==> src/rtl/uart_rx_sequencer.sv <==
// uart_rx_sequencer: start-bit detection, mid-bit sampling and stop-bit check for
// a UART receive path. It pushes each sampled data bit into a byte deserializer
// (EN_recieve/recieve_rx), pops the finished byte (EN_get) and holds it in a
// one-entry valid/ready output register.
// Optional feature: define UART_RX_SEQ_PARITY_EN to add an even-parity bit slot
// between data bit 7 and the stop bit.
module uart_rx_sequencer #(
    parameter int CLKS_PER_BIT = 16
) (
    input  logic       CLK,
    input  logic       RST,
    input  logic       rx_line,
    output logic       deser_bit,
    output logic       deser_en,
    input  logic       deser_rdy,
    output logic       deser_get_en,
    input  logic       deser_get_rdy,
    input  logic [7:0] deser_data,
    output logic [7:0] byte_out,
    output logic       byte_valid,
    input  logic       byte_ready,
    output logic       frame_err,
    output logic       overrun_err,
    output logic       parity_err,
    output logic       busy
);

    localparam int CW = $clog2(CLKS_PER_BIT) + 1;
    localparam logic [CW-1:0] HALF_M1 = CW'(CLKS_PER_BIT / 2 - 1);
    localparam logic [CW-1:0] FULL_M1 = CW'(CLKS_PER_BIT - 1);

    typedef enum logic [2:0] {
        S_IDLE   = 3'd0,
        S_START  = 3'd1,
        S_DATA   = 3'd2,
`ifdef UART_RX_SEQ_PARITY_EN
        S_PARITY = 3'd3,
`endif
        S_STOP   = 3'd4,
        S_FETCH  = 3'd5
    } state_e;

`ifdef UART_RX_SEQ_PARITY_EN
    // Even parity: data bits plus the parity bit must contain an even number of ones.
    function automatic logic parity_mismatch(input logic acc, input logic par_bit);
        return acc ^ par_bit;
    endfunction
`endif

    logic          rx_meta_q;
    logic          rxs_q;
    state_e        state_q, state_d;
    logic [CW-1:0] cnt_q, cnt_d;
    logic [2:0]    bit_q, bit_d;
    logic          bad_q, bad_d;
    logic [7:0]    byte_q, byte_d;
    logic          valid_q, valid_d;
    logic          ferr_q, ferr_d;
    logic          oerr_q, oerr_d;
    logic          perr_q, perr_d;
    logic          push_s;
    logic          push_bit_s;
    logic          get_en_s;
`ifdef UART_RX_SEQ_PARITY_EN
    logic          par_q, par_d;
`endif

    // Two-flop synchronizer for the asynchronous serial line (idles high).
    always_ff @(posedge CLK or posedge RST) begin
        if (RST) begin
            rx_meta_q <= 1'b1;
            rxs_q     <= 1'b1;
        end else begin
            rx_meta_q <= rx_line;
            rxs_q     <= rx_meta_q;
        end
    end

    // Next-state, counters, deserializer handshake and output-register update.
    always_comb begin
        state_d    = state_q;
        cnt_d      = cnt_q + CW'(1);
        bit_d      = bit_q;
        bad_d      = bad_q;
        byte_d     = byte_q;
        ferr_d     = 1'b0;
        oerr_d     = 1'b0;
        perr_d     = 1'b0;
        push_s     = 1'b0;
        push_bit_s = 1'b0;
        get_en_s   = 1'b0;
`ifdef UART_RX_SEQ_PARITY_EN
        par_d      = par_q;
`endif
        // Consumer handshake; a write below overrides the clear.
        if (valid_q && byte_ready) begin
            valid_d = 1'b0;
        end else begin
            valid_d = valid_q;
        end

        case (state_q)
            S_IDLE: begin
                cnt_d = '0;
                bit_d = 3'd0;
                if (!rxs_q) begin
                    state_d = S_START;
                    bad_d   = 1'b0;
`ifdef UART_RX_SEQ_PARITY_EN
                    par_d   = 1'b0;
`endif
                end else begin
                    state_d = S_IDLE;
                end
            end
            S_START: begin
                if (cnt_q == HALF_M1) begin
                    cnt_d = '0;
                    // A line back high at mid start bit is a glitch, not a frame.
                    if (rxs_q) begin
                        state_d = S_IDLE;
                    end else begin
                        state_d = S_DATA;
                    end
                end else begin
                    cnt_d = cnt_q + CW'(1);
                end
            end
            S_DATA: begin
                if (cnt_q == FULL_M1) begin
                    cnt_d = '0;
                    // Push only when the deserializer can take the bit; otherwise
                    // abandon the frame and drain whatever it holds.
                    if (deser_rdy) begin
                        push_s     = 1'b1;
                        push_bit_s = rxs_q;
`ifdef UART_RX_SEQ_PARITY_EN
                        par_d      = par_q ^ rxs_q;
`endif
                        if (bit_q == 3'd7) begin
`ifdef UART_RX_SEQ_PARITY_EN
                            state_d = S_PARITY;
`else
                            state_d = S_STOP;
`endif
                        end else begin
                            bit_d = bit_q + 3'd1;
                        end
                    end else begin
                        oerr_d  = 1'b1;
                        bad_d   = 1'b1;
                        state_d = S_FETCH;
                    end
                end else begin
                    cnt_d = cnt_q + CW'(1);
                end
            end
`ifdef UART_RX_SEQ_PARITY_EN
            S_PARITY: begin
                if (cnt_q == FULL_M1) begin
                    cnt_d   = '0;
                    state_d = S_STOP;
                    if (parity_mismatch(par_q, rxs_q)) begin
                        perr_d = 1'b1;
                        bad_d  = 1'b1;
                    end else begin
                        perr_d = 1'b0;
                    end
                end else begin
                    cnt_d = cnt_q + CW'(1);
                end
            end
`endif
            S_STOP: begin
                if (cnt_q == FULL_M1) begin
                    cnt_d   = '0;
                    state_d = S_FETCH;
                    if (!rxs_q) begin
                        ferr_d = 1'b1;
                        bad_d  = 1'b1;
                    end else begin
                        ferr_d = 1'b0;
                    end
                end else begin
                    cnt_d = cnt_q + CW'(1);
                end
            end
            S_FETCH: begin
                if (deser_get_rdy) begin
                    get_en_s = 1'b1;
                    cnt_d    = '0;
                    state_d  = S_IDLE;
                    // Only a clean frame reaches the consumer; a full register that
                    // is not draining this cycle loses the new byte.
                    if (!bad_q) begin
                        if (valid_q && !byte_ready) begin
                            oerr_d = 1'b1;
                        end else begin
                            byte_d  = deser_data;
                            valid_d = 1'b1;
                        end
                    end else begin
                        byte_d = byte_q;
                    end
                end else if (cnt_q == FULL_M1) begin
                    // Partial byte never completes; give up without popping.
                    cnt_d   = '0;
                    state_d = S_IDLE;
                end else begin
                    cnt_d = cnt_q + CW'(1);
                end
            end
            default: begin
                cnt_d   = '0;
                state_d = S_IDLE;
            end
        endcase
    end

    // State, counters, output register and error pulse registers.
    always_ff @(posedge CLK or posedge RST) begin
        if (RST) begin
            state_q <= S_IDLE;
            cnt_q   <= '0;
            bit_q   <= 3'd0;
            bad_q   <= 1'b0;
            byte_q  <= 8'd0;
            valid_q <= 1'b0;
            ferr_q  <= 1'b0;
            oerr_q  <= 1'b0;
            perr_q  <= 1'b0;
`ifdef UART_RX_SEQ_PARITY_EN
            par_q   <= 1'b0;
`endif
        end else begin
            state_q <= state_d;
            cnt_q   <= cnt_d;
            bit_q   <= bit_d;
            bad_q   <= bad_d;
            byte_q  <= byte_d;
            valid_q <= valid_d;
            ferr_q  <= ferr_d;
            oerr_q  <= oerr_d;
            perr_q  <= perr_d;
`ifdef UART_RX_SEQ_PARITY_EN
            par_q   <= par_d;
`endif
        end
    end

    assign deser_en     = push_s;
    assign deser_bit    = push_bit_s;
    assign deser_get_en = get_en_s;
    assign byte_out     = byte_q;
    assign byte_valid   = valid_q;
    assign frame_err    = ferr_q;
    assign overrun_err  = oerr_q;
    assign parity_err   = perr_q;
    assign busy         = (state_q != S_IDLE);

endmodule

==> config.mk <==
export PLATFORM = ihp-sg13g2
export DESIGN_NAME = uart_rx_sequencer
export DESIGN_NICKNAME = d
export VERILOG_FILES = /design/src/rtl/uart_rx_sequencer.sv
export SDC_FILE = /design/constraint.sdc
export NUM_CORES = 1
export LEC_CHECK = 0
export BUFFER_PORTS_ARGS = -buffer_cell sg13g2_buf_2
export CAP_MARGIN = 10
export CORE_ASPECT_RATIO = 0.75
export CORE_UTILIZATION = 40
export DETAILED_ROUTE_END_ITERATION = 6
export HOLD_SLACK_MARGIN = 0.08
export MAX_ROUTING_LAYER = Metal4
export PLACE_DENSITY = 0.68
export REMOVE_ABC_BUFFERS = 1
export SYNTH_ARGS = -nofsm -noshare
export SYNTH_HDL_FRONTEND = slang
export SYNTH_SLANG_ARGS = --single-unit
==> constraint.sdc <==
create_clock -name CLK -period 1.3 [get_ports CLK]
set_input_delay 0.13 -clock CLK [delete_from_list [all_inputs] [get_ports CLK]]
set_output_delay 0.13 -clock CLK [all_outputs]
set_load 0.02 [all_outputs]
# Word-level counts from Yosys, hierarchy flattened
# Cells that the tools add are included.
[totals]
input_bits = 14
elab_cells = 89
register_bits = 25
output_inout_bits = 16
[op_classes]
n_reduce_logical = 12
bitwise_logic = 2
mux = 46
add_sub_neg = 2
eq_ne = 17
[ops]
columns = ["cell", "count"]
rows = [
  ["3-bit two-way mux", 10],
  ["1-bit two-way mux", 27],
  ["2-bit inequality test, second input constant", 8],
  ["5-bit two-way mux", 3],
  ["3-bit case mux with 5 select lines", 1],
  ["5-bit case mux with 3 select lines", 1],
  ["3-bit equality test, second input constant", 3],
  ["4-bit AND reduction", 2],
  ["3-bit inequality test, second input constant", 2],
  ["3-bit case mux with 2 select lines", 1],
  ["6-bit AND reduction", 1],
  ["3-bit nonzero test", 2],
  ["5-bit by 1-bit adder with 5-bit output, second input constant", 1],
  ["5-bit by 3-bit equality test with 1-bit output, second input constant", 1],
  ["5-bit by 4-bit equality test with 1-bit output, second input constant", 1],
  ["5-bit AND reduction", 1],
  ["3-bit by 1-bit adder with 3-bit output, second input constant", 1],
  ["3-bit by 1-bit equality test with 1-bit output, second input constant", 1],
  ["3-bit by 2-bit equality test with 1-bit output, second input constant", 1],
  ["3-bit logical NOT", 1],
  ["1-bit case mux with 3 select lines", 1],
  ["1-bit logical AND", 2],
  ["2-bit two-way mux", 1],
  ["1-bit inverter", 2],
  ["other kinds (4)", 4],
]

# Depth between registers and ports, before layout
# Gate-level depths: netlist (run 1).
[logic_depth]
word_depth = 6
depth_mapped = 6
ltp_nobuf = 4

# Worst setup path before layout (run 1)
# No wires, ideal clock.
[synth_timing]
path_type = "reg2out"
start = "reg cnt_q[0]"
end = "out deser_bit"
required_ns = 1.170
arrival_ns = 0.957
slack_ns = 0.213
n_path_buf = 0
path_stages_with_launch = 4
path_cell_list = "dfrbpq_1 > nand4_1 > nor4_2 > nor2b_1"
[synth_between]
elab_chain_cells = 3
[synth_rtl]
columns = ["item", "line_no", "rtl"]
rows = [
  ["start: declaration", "53", "logic [CW-1:0] cnt_q, cnt_d;"],
  ["start signal: assignment", "237", "cnt_q <= cnt_d;"],
  ["5-bit by 4-bit equality test with 1-bit output", "130", "if (cnt_q == FULL_M1) begin"],
  ["1-bit two-way mux", "130", ""],
  ["1-bit two-way mux", "102", "case (state_q)"],
  ["end: declaration", "13", "output logic deser_bit,"],
]
# No other way between the ends.

# Worst setup path after layout (run 1)
# Same ends and word-level chain as after synthesis.

==> flow_summary.json, run 1 <==
{
  "clk_path_buf_depth": 2,
  "cp-end-kind": "output port",
  "cp_data_required_time_ns": 1.17,
  "period_minus_slack_ns": 1.19,
  "path_class": "register to output port",
  "pin_count_of_the_biggest_net_entering_global_routing": 9,
  "drt_first_iter_violations": 55,
  "maxClockFrequency_mhz": 840,
  "worst_slew_pin_slew_ns": 0.279,
  "run_status": "finished, final reports clean",
  "synth_seq_cells": 25,
  "internal_power_mw": 1.36,
  "detailed_place_hpwl_um": 3140,
  "pwr-share-seq_pct": 68.3,
  "slew_headroom_pct": 88.9,
  "post-route-drc-count": 0,
  "num_io_pins": 30,
  "die_height_um": 99.7,
  "post_synth_main_area_contributors": "dfrbpq_1 55%, mux2_1 7.3%, a21oi_1 3.3%",
  "crit_start": "cnt_q[0]$_DFF_PP0_",
  "timing.critical_path.fanout_max": 6,
  "drv.max_cap_violation_count": 0,
  "power.share.switching_pct": 20.2,
  "die-area_sq_mm": 0.0121,
  "synth_area_per_cell_sq_um": 18.6,
  "grt_pass1_vias": 1004,
  "combPwrFrac_pct": 13.3,
  "track_usage_pct": 6.64,
  "post_cts_resized": 0,
  "report.power.total_mw": 1.70,
  "timing.clock.skew_ns": 0.00263,
  "vias_after_detailed_routing": 1019,
  "max_fanout_violation_count": 0,
  "floorplan.core_area_sq_mm": 0.00520,
  "layout_common_cells": "29 x buf_2, 25 x dfrbpq_1, 12 x inv_1",
  "synth.yosys.seq_area_share_pct": 54.9,
  "synth_largest_type_area_fraction_pct": 54.9,
  "ant_nets": 0,
  "grt_antenna_before_repair": 0,
  "fp.dieW_um": 121,
  "worstReg2RegStart": "state_q[1]$_DFFE_PP0P_",
  "drt-pass1-iter-count": 4,
  "hold_violations": 0,
  "arrival_ns": 1.06,
  "globalplace.congestion": 0.558,
  "route.detailed.wl_per_inst_um": 24.6,
  "clock_sink_count": 25,
  "worst_hold_startpoint": "deser_data[7]",
  "synthDominantAreaCellType": "dfrbpq_1",
  "antenna_cells": 0,
  "net_total_in_the_final_layout": 177,
  "maxSlewViolCount": 0,
  "io_buffer_count": 28,
  "postRouteWirelength_um": 4040,
  "yosys_warnings": 1,
  "timing.hold.worst.class": "input port to register",
  "final_common_cell": "buf_2",
  "setup_tns_ns": 0,
  "vias_per_cell": 6.21,
  "cellPowerDensity_mw_per_mm2": 653,
  "static-leakage-power_nw": 170,
  "netSwitchingPower_uw": 345,
  "nWellTaps": 0,
  "netlist_area_before_placement_sq_mm": 0.00223,
  "layout_worst_path_cycle_share_pct": 91.6,
  "setup_viol": 0,
  "clk_pin_slew_ns": 0.05,
  "initial_core_util_pct": 42.9,
  "globalRoute.totalOverflow": 0,
  "htree_depth": 2,
  "number_of_library_cell_types_mapped_by_synthesis": 30,
  "synth_flop_cell": "dfrbpq_1",
  "insertion_delay_ns": 0.19,
  "synth_cells": 120,
  "area_growth_syn_to_layout_pct": 16.9,
  "tritoncts_clock_tree": "done",
  "site_row_count": 16,
  "final_layout_size_suffix_gt1_share_pct": 23.8,
  "startpoint_type": "register",
  "cts_buffers": 5,
  "grt_pass1_wl_um": 6340,
  "layout.core_utilization_pct": 50.2,
  "cts-root-buf": "buf_4",
  "vdd_drop_max_v": 0.00373,
  "power.share.clock_pct": 18.4
}
## per-stage QoR
stage               cell area (sq um)  cells  hold slack [ns]  worst slack [ns]
global placement                 2480    152            0.185             0.265
detailed placement               2480    152            0.187             0.220
finish                           2610    164            0.127             0.110
global route                     2610    164            0.116           -0.0108
CTS                              2590    161            0.120            0.0328
floorplan                        2170    116            0.181             0.213
## sequential cells by signal (all words and copies together), names as in the netlist
register     count
byte_valid       1
cnt_q            5
state_q          3
rxs_q            1
rx_meta_q        1
bad_q            1
byte_out         8
bit_q            3
overrun_err      1
frame_err        1
## final timing paths
kind / end / slack (ns) / cells past startpoint
max: deser_bit / 0.11 / 5
min: byte_out[7]$_DFFE_PP0P_ / 0.13 / 2
max reg2reg: byte_out[0]$_DFFE_PP0P_ / 0.22 / 4
min reg2reg: rxs_q$_DFF_PP1_ / 0.20 / 0
max in group asynchronous: cnt_q[4]$_DFF_PP0_ / 0.76 / 3
min in group asynchronous: byte_out[2]$_DFFE_PP0P_ / 0.23 / 2
## Yosys cell counts, types with 3 or more instances
cell type and count:
dfrbpq_1 25, inv_1 9, mux2_1 9, a21oi_1 8, nand2_1 8, nor2_1 8, nand2b_1 5, nor3_1 5
o21ai_1 5, nand3_1 4, and2_1 3, nand4_1 3, nor2b_1 3, nor4_1 3
## worst max-delay path: stages, from the launching register on
cell	delay, ns
dfrbpq_1	0.25
nand4_1	0.13
buf_2	0.12
nor4_2	0.13
nor2b_1	0.13
buf_2	0.11
## area by class of cell
class	count	area [sq um]
tie	1	7.26
fill	321	2590
inverter	9	49.0
clock inverter	3	16.3
sequential	25	1220
timing repair buffer	40	352
clock buffer	5	72.6
multi-input combinational	81	887
## per-layer routing
layer / up-vias / global-route usage, % / wire length [um]
Metal1: 518 / - / -
Metal2: 469 / 12.6 / 2290
Metal3: 32 / 7.16 / 1590
Metal4: 0 / 0 / 163
Metal5: - / - / 0
## power by group through the flow
stage | clock network (mW) | registers, mW | logic (mW)
after floorplan | 0 | 1.17 | 0.138
after global placement | 0 | 1.17 | 0.214
after detailed placement | 0 | 1.17 | 0.222
after CTS | 0.322 | 1.16 | 0.228
after global routing | 0.353 | 1.17 | 0.255
final | 0.313 | 1.16 | 0.227
## cells by family (layout without fill, tap and decap cells)
| kind of cell | count (synthesis) | after routing | share of synthesized area (%) |
|---|---|---|---|
| flops | 25 | 25 | 54.9 |
| buf+inv | 13 | 57 | 5.04 |
| compound gates | 15 | 15 | 6.42 |
| other cells | 1 | 1 | 0.325 |
| simple gates | 53 | 53 | 23.2 |
| xor+xnor | 3 | 3 | 1.95 |
| mux | 10 | 10 | 8.21 |
## repair_timing
item                       CTS  global route
hold buffers                 1             0
setup endpoints to repair    0             1
setup buffers                0             3
hold endpoints to repair     1             0
(Power assumes the default switching activity.)
==> run 2, diff against run 1 <==
--- a/config.mk
+++ b/config.mk
@@ -5,6 +5,7 @@
 export SDC_FILE = /design/constraint.sdc
 export NUM_CORES = 1
 export LEC_CHECK = 0
+export ABC_AREA = 1
 export BUFFER_PORTS_ARGS = -buffer_cell sg13g2_buf_2
 export CAP_MARGIN = 10
 export CORE_ASPECT_RATIO = 0.75
==> flow_summary.json, run 2 <==
{
  "maxClockFrequency_mhz": 919,
  "nFillCells": 313,
  "setup_ws_ns": 0.212,
  "synth_commonest_cells": "25 x dfrbpq_1, 25 x nand2_1, 22 x inv_1",
  "post_synth_main_area_contributors": "dfrbpq_1 56%, nand2_1 8.2%, inv_1 5.4%",
  "die-area_sq_mm": 0.0120,
  "io_buffer_count": 28,
  "die_height_um": 99.2,
  "initial_core_util_pct": 42.8,
  "final_layout_size_suffix_gt1_share_pct": 23.1,
  "grt.metal4_usage_pct": 0,
  "cts-root-buf": "buf_4",
  "rsz_0062_raised_after_global_routing": "no",
  "detailed_place_hpwl_um": 2990,
  "hold_ws_ns": 0.114,
  "layout.core_utilization_pct": 50.4,
  "metal4_wirelength_um": 108,
  "max_fanout_violation_count": 0,
  "clk_pin_slew_ns": 0.05,
  "postRouteWirelength_um": 3790,
  "post_dp_cell_area_sq_mm": 0.00248,
  "setup_tns_ns": 0,
  "synth_flop_cell": "dfrbpq_1",
  "post_layout_nonfiller_instances": 186,
  "critical_path.max_stage_delay_ns": 0.25,
  "synth.yosys.seq_area_share_pct": 55.6,
  "timing.hold.worst.class": "input port to register",
  "yosys_warnings": 1,
  "report.power.total_mw": 2.25,
  "globalplace.congestion": 0.560,
  "clk_path_buf_depth": 2,
  "num_io_pins": 30,
  "tritoncts_clock_tree": "done",
  "use_metal3_pct": 6.97,
  "layout_worst_path_cycle_share_pct": 83.7,
  "maxSlewViolCount": 0,
  "number_of_library_cell_types_mapped_by_synthesis": 22,
  "timing.critical_path.fanout_max": 8,
  "grt_antenna_before_repair": 0,
  "route.detailed.wl_per_inst_um": 20.4,
  "hold_violations": 0,
  "slew_headroom_pct": 89.8,
  "fp.dieW_um": 121,
  "cp.depth": 4,
  "track_usage_pct": 6.59,
  "grt_pass1_wl_um": 6220,
  "globalRoute.busiestLayer": "Metal2",
  "worstRegToRegCells": 6,
  "postLayoutCellArea_sq_mm": 0.00259,
  "final_common_cell": "buf_2",
  "static-leakage-power_nw": 170,
  "crit_chain": "nor2_1 -> nand3_1 -> nor3_1 -> buf_2",
  "synth_cells": 144,
  "globalRoute.totalOverflow": 0,
  "cp_data_required_time_ns": 1.17,
  "pwr-share-seq_pct": 61.2,
  "floorplan.core_area_sq_mm": 0.00514,
  "wl_metal3_um": 1530,
  "post-route-drc-count": 0,
  "layout_common_cells": "28 x buf_2, 25 x inv_1, 25 x nand2_1, 25 x dfrbpq_1, 16 x nor2_1",
  "preCtsSetupSlack_ns": 0.279,
  "nWellTaps": 0,
  "netSwitchingPower_uw": 599,
  "cts_buffers": 5,
  "synth_largest_type_area_fraction_pct": 55.6,
  "wirelength_metal2_um": 2160,
  "critical_path_buf_inv_count": 1,
  "path_class": "register to output port",
  "startpoint_type": "register",
  "power.share.switching_pct": 26.6,
  "cellPowerDensity_mw_per_mm2": 870,
  "net_total_in_the_final_layout": 199,
  "arrival_ns": 0.96,
  "vias_per_cell": 5.48,
  "site_row_count": 16,
  "crit_path_top_delay_cell": "dfrbpq_1",
  "synth_seq_cells": 25,
  "placed_cells": 176,
  "post_cts_resized": 0,
  "period_minus_slack_ns": 1.09,
  "netlist_area_before_placement_sq_mm": 0.00220,
  "drv.max_cap_violation_count": 0,
  "power.share.clock_pct": 13.9,
  "clock_sink_count": 25,
  "cp_top_family": "simple AND/OR/NAND/NOR gates",
  "area_growth_syn_to_layout_pct": 17.6,
  "worst_hold_path.num_cells": 3,
  "largest_register_ff_count": 8,
  "internal_power_mw": 1.65,
  "antenna_cells": 0,
  "setup_viol": 0,
  "pin_count_of_the_biggest_net_entering_global_routing": 9,
  "drt_first_iter_violations": 49,
  "htree_depth": 2,
  "worst_slew_pin_slew_ns": 0.256,
  "drt-pass1-iter-count": 4,
  "insertion_delay_ns": 0.19,
  "grt_pass1_vias": 1088,
  "ant_nets": 0,
  "timing.clock.skew_ns": 0.00388,
  "run_status": "finished, final reports clean",
  "synthDominantAreaCellType": "dfrbpq_1",
  "vdd_drop_max_v": 0.00403,
  "synth_area_per_cell_sq_um": 15.3,
  "global_route.usage.metal2_pct": 12.7,
  "vias_after_detailed_routing": 1020,
  "combPwrFrac_pct": 24.9,
  "cp-end-kind": "output port"
}
[run 2: changes by cell type in the layout (fill, tap and decap cells not counted), moves of 3 or more]
cell and change:
nand2_2 +4, buf_1 -3, nand3_1 +7, nand2_1 +17
a21oi_1 -4, nor4_1 -3, and2_1 -3, nor3_1 +3
nor2_1 +8, o21ai_1 +5, mux2_1 -9, inv_1 +13
[run 2: area by class of cell]
cell class | instances | area, sq um | share of cell area [%]
clock buffers | 5 | 72.6 | 2.80
clock inverters | 3 | 16.3 | 0.631
inverters | 23 | 131 | 5.05
multi-input cells | 93 | 816 | 31.5
flip-flops and latches | 25 | 1220 | 47.3
tie cells | 1 | 7.26 | 0.280
repair buffers | 36 | 321 | 12.4
[run 2: timing repair]
item,in CTS,in global routing
setup buffers,0,1
hold buffers,1,0
endpoints found under the hold margin,1,0
setup endpoints to repair,0,1
[run 2: cells by family (layout without fill, tap and decap cells)]
kind of cell	Yosys count	count (layout)	share of synthesized area, %
DFF	25	25	55.6
buffers and inverters	25	67	6.93
other	1	1	0.330
xor gates and xnor gates	1	1	0.660
and+or+nand+nor	77	77	30.2
AOI/OAI and AO/OA	15	15	6.26
[run 2: worst reg2reg max path: cells and delay by family (launching register included)]
family	cells	stage delay (ns)
flip-flops	1	0.22
AND/OR/NAND/NOR	6	0.70
[run 2: power by group through the flow]
stage / sequential (mW) / clock [mW] / combinational [mW]
2_1_floorplan: 1.45 / 0 / 0.293
5_1_grt: 1.40 / 0.353 / 0.628
4_1_cts: 1.38 / 0.328 / 0.566
3_5_place_dp: 1.39 / 0 / 0.560
6_report: 1.38 / 0.313 / 0.561
3_3_place_gp: 1.39 / 0 / 0.549
[run 2: path summary, 6_finish.rpt]
check                                       start                       to  slack (ns)
max                        state_q[0]$_DFFE_PP0P_                deser_bit        0.21
min                                 deser_data[7]  byte_out[7]$_DFFE_PP0P_        0.11
max reg2reg                    cnt_q[0]$_DFF_PP0_     bit_q[1]$_DFFE_PP0P_        0.27
min reg2reg                   rx_meta_q$_DFF_PP1_          rxs_q$_DFF_PP1_        0.20
max in group asynchronous                     RST       cnt_q[4]$_DFF_PP0_        0.71
min in group asynchronous                     RST  byte_out[7]$_DFFE_PP0P_        0.27
[run 2: layer usage]
layer / up-vias / share of wire (%)
Metal4: 0 / 2.8
Metal3: 26 / 40
Metal2: 436 / 57
Metal1: 558 / -
Metal5: - / 0
==> run 3, diff against run 2 <==
==> constraint.sdc (replaced) <==
create_clock -name CLK -period 1.1 [get_ports CLK]
set_input_delay 0.11 -clock CLK [delete_from_list [all_inputs] [get_ports CLK]]
set_output_delay 0.11 -clock CLK [all_outputs]
set_load 0.02 [all_outputs]
==> flow_summary.json, run 3 (same netlist as run 2, synthesis figures left out) <==
{
  "maxClockFrequency_mhz": 959,
  "post-route-drc-count": 0,
  "fp.dieW_um": 121,
  "slew_headroom_pct": 90.8,
  "max_fanout_violation_count": 0,
  "net_total_in_the_final_layout": 210,
  "clock_sink_count": 25,
  "nWellTaps": 0,
  "setup_ws_ns": 0.0574,
  "grt_antenna_before_repair": 0,
  "area_growth_syn_to_layout_pct": 22.3,
  "antenna_cells": 0,
  "startpoint_type": "register",
  "worstRegToRegCells": 7,
  "timing.hold.worst.class": "input port to register",
  "timing.critical_path.fanout_max": 3,
  "grt_pass1_vias": 1012,
  "nFillCells": 306,
  "cts-root-buf": "buf_4",
  "period_minus_slack_ns": 1.04,
  "htree_depth": 2,
  "preCtsSetupSlack_ns": 0.0809,
  "io_buffer_count": 28,
  "layout_worst_path_cycle_share_pct": 94.8,
  "final_layout_size_suffix_gt1_share_pct": 24.9,
  "vias_after_detailed_routing": 1070,
  "static-leakage-power_nw": 164,
  "hold_violations": 0,
  "clk_pin_slew_ns": 0.05,
  "worst_hold_path.num_cells": 3,
  "hold-path-endpoint": "byte_out[7]$_DFFE_PP0P_",
  "worst_hold_startpoint": "deser_data[7]",
  "tritoncts_clock_tree": "done",
  "layout_common_cells": "29 x buf_2, 25 x inv_1, 25 x nand2_1",
  "drt-pass1-iter-count": 4,
  "crit_start": "cnt_q[0]$_DFF_PP0_",
  "arrival_ns": 0.93,
  "detailed_place_hpwl_um": 3030,
  "cellPowerDensity_mw_per_mm2": 1010,
  "worst_slew_pin_slew_ns": 0.232,
  "route.detailed.wl_per_inst_um": 20.0,
  "post_layout_nonfiller_instances": 197,
  "timing.clock.skew_ns": 0.00686,
  "vdd_drop_max_v": 0.0129,
  "path_class": "register to output port",
  "pin_count_of_the_biggest_net_entering_global_routing": 9,
  "globalRoute.totalOverflow": 0,
  "layout.core_utilization_pct": 52.4,
  "die_height_um": 99.2,
  "die-area_sq_mm": 0.0120,
  "drv.max_cap_violation_count": 0,
  "track_usage_pct": 6.31,
  "placed_cells": 178,
  "cts_buffers": 5,
  "postRouteWirelength_um": 3930,
  "maxSlewViolCount": 0,
  "multiInputGateArea_sq_um": 820,
  "worst-r2r-setup-slack_ns": 0.07,
  "insertion_delay_ns": 0.19,
  "site_row_count": 16,
  "run_status": "finished, final reports clean",
  "globalplace.congestion": 0.564,
  "cp_data_required_time_ns": 0.99,
  "clk_path_buf_depth": 2,
  "initial_core_util_pct": 42.8,
  "hold_ws_ns": 0.0920,
  "vias_per_cell": 5.43,
  "largest_register_ff_count": 8,
  "final_common_cell": "buf_2",
  "grt_pass1_wl_um": 5900,
  "cp-end-kind": "output port",
  "rr_endpoint": "byte_out[0]$_DFFE_PP0P_",
  "num_io_pins": 30,
  "drt_first_iter_violations": 97,
  "setup_viol": 0,
  "floorplan.core_area_sq_mm": 0.00514,
  "seq_area_sq_mm": 0.00123,
  "worstReg2RegStart": "state_q[1]$_DFFE_PP0P_",
  "ant_nets": 0
}
[run 3: worst max-delay path, stage by stage (launching register included)]
cell and delay (ns):
dfrbpq_2 0.20, nand2_2 0.06, nor2b_2 0.07, nand3b_1 0.15
buf_1 0.10, nor2_1 0.05, buf_2 0.10
[run 3: cell type report]
type / count / area share (%)
flip-flops and latches: 25 / 45.8
clock inverters: 3 / 0.607
clock buffers: 5 / 2.70
inverters: 23 / 4.86
repair buffers: 47 / 15.3
tie cells: 1 / 0.270
multi-input cells: 93 / 30.5
[run 3: metrics by stage]
step                total power, mW  setup TNS (ns)  instance area, sq um
CTS                            2.70               0                  2610
floorplan                      2.06               0                  2180
global placement               2.30               0                  2490
detailed placement             2.32               0                  2490
global route                   2.86          -0.170                  2690
finish                         2.71               0                  2690
[run 3: worst max path at each step]
stage	endpoint	slack [ns]	cells after the start
2_1_floorplan	deser_bit	0.19	4
3_3_place_gp	bit_q[2]$_DFFE_PP0P_	0.13	6
3_5_place_dp	bit_q[2]$_DFFE_PP0P_	0.08	6
4_1_cts	deser_bit	0.02	5
5_1_grt	deser_en	-0.05	6
6_report	deser_en	0.06	6
[run 3: what timing repair did]
item / 4_1_cts / 5_1_grt
hold buffers: 1 / 1
setup buffers: 1 / 8
gates cloned: 0 / 0
endpoints found under the hold margin: 1 / 1
gates resized for setup: 1 / 5
setup endpoints to repair: 2 / 15
pin swaps: 1 / 3
[run 3: power breakdown]
part           internal (mW)  switching, mW  total [mW]
registers               1.54         0.0977        1.64
clock network          0.176          0.202       0.378
logic                  0.265          0.434       0.699
[run 3: routing by layer]
layer	up-vias	wire, um	track usage [%]	share of wire (%)
Metal4	0	127	0	3.2
Metal1	578	-	-	-
Metal2	465	2290	12.1	58
Metal5	-	0	-	0
Metal3	27	1510	6.66	38
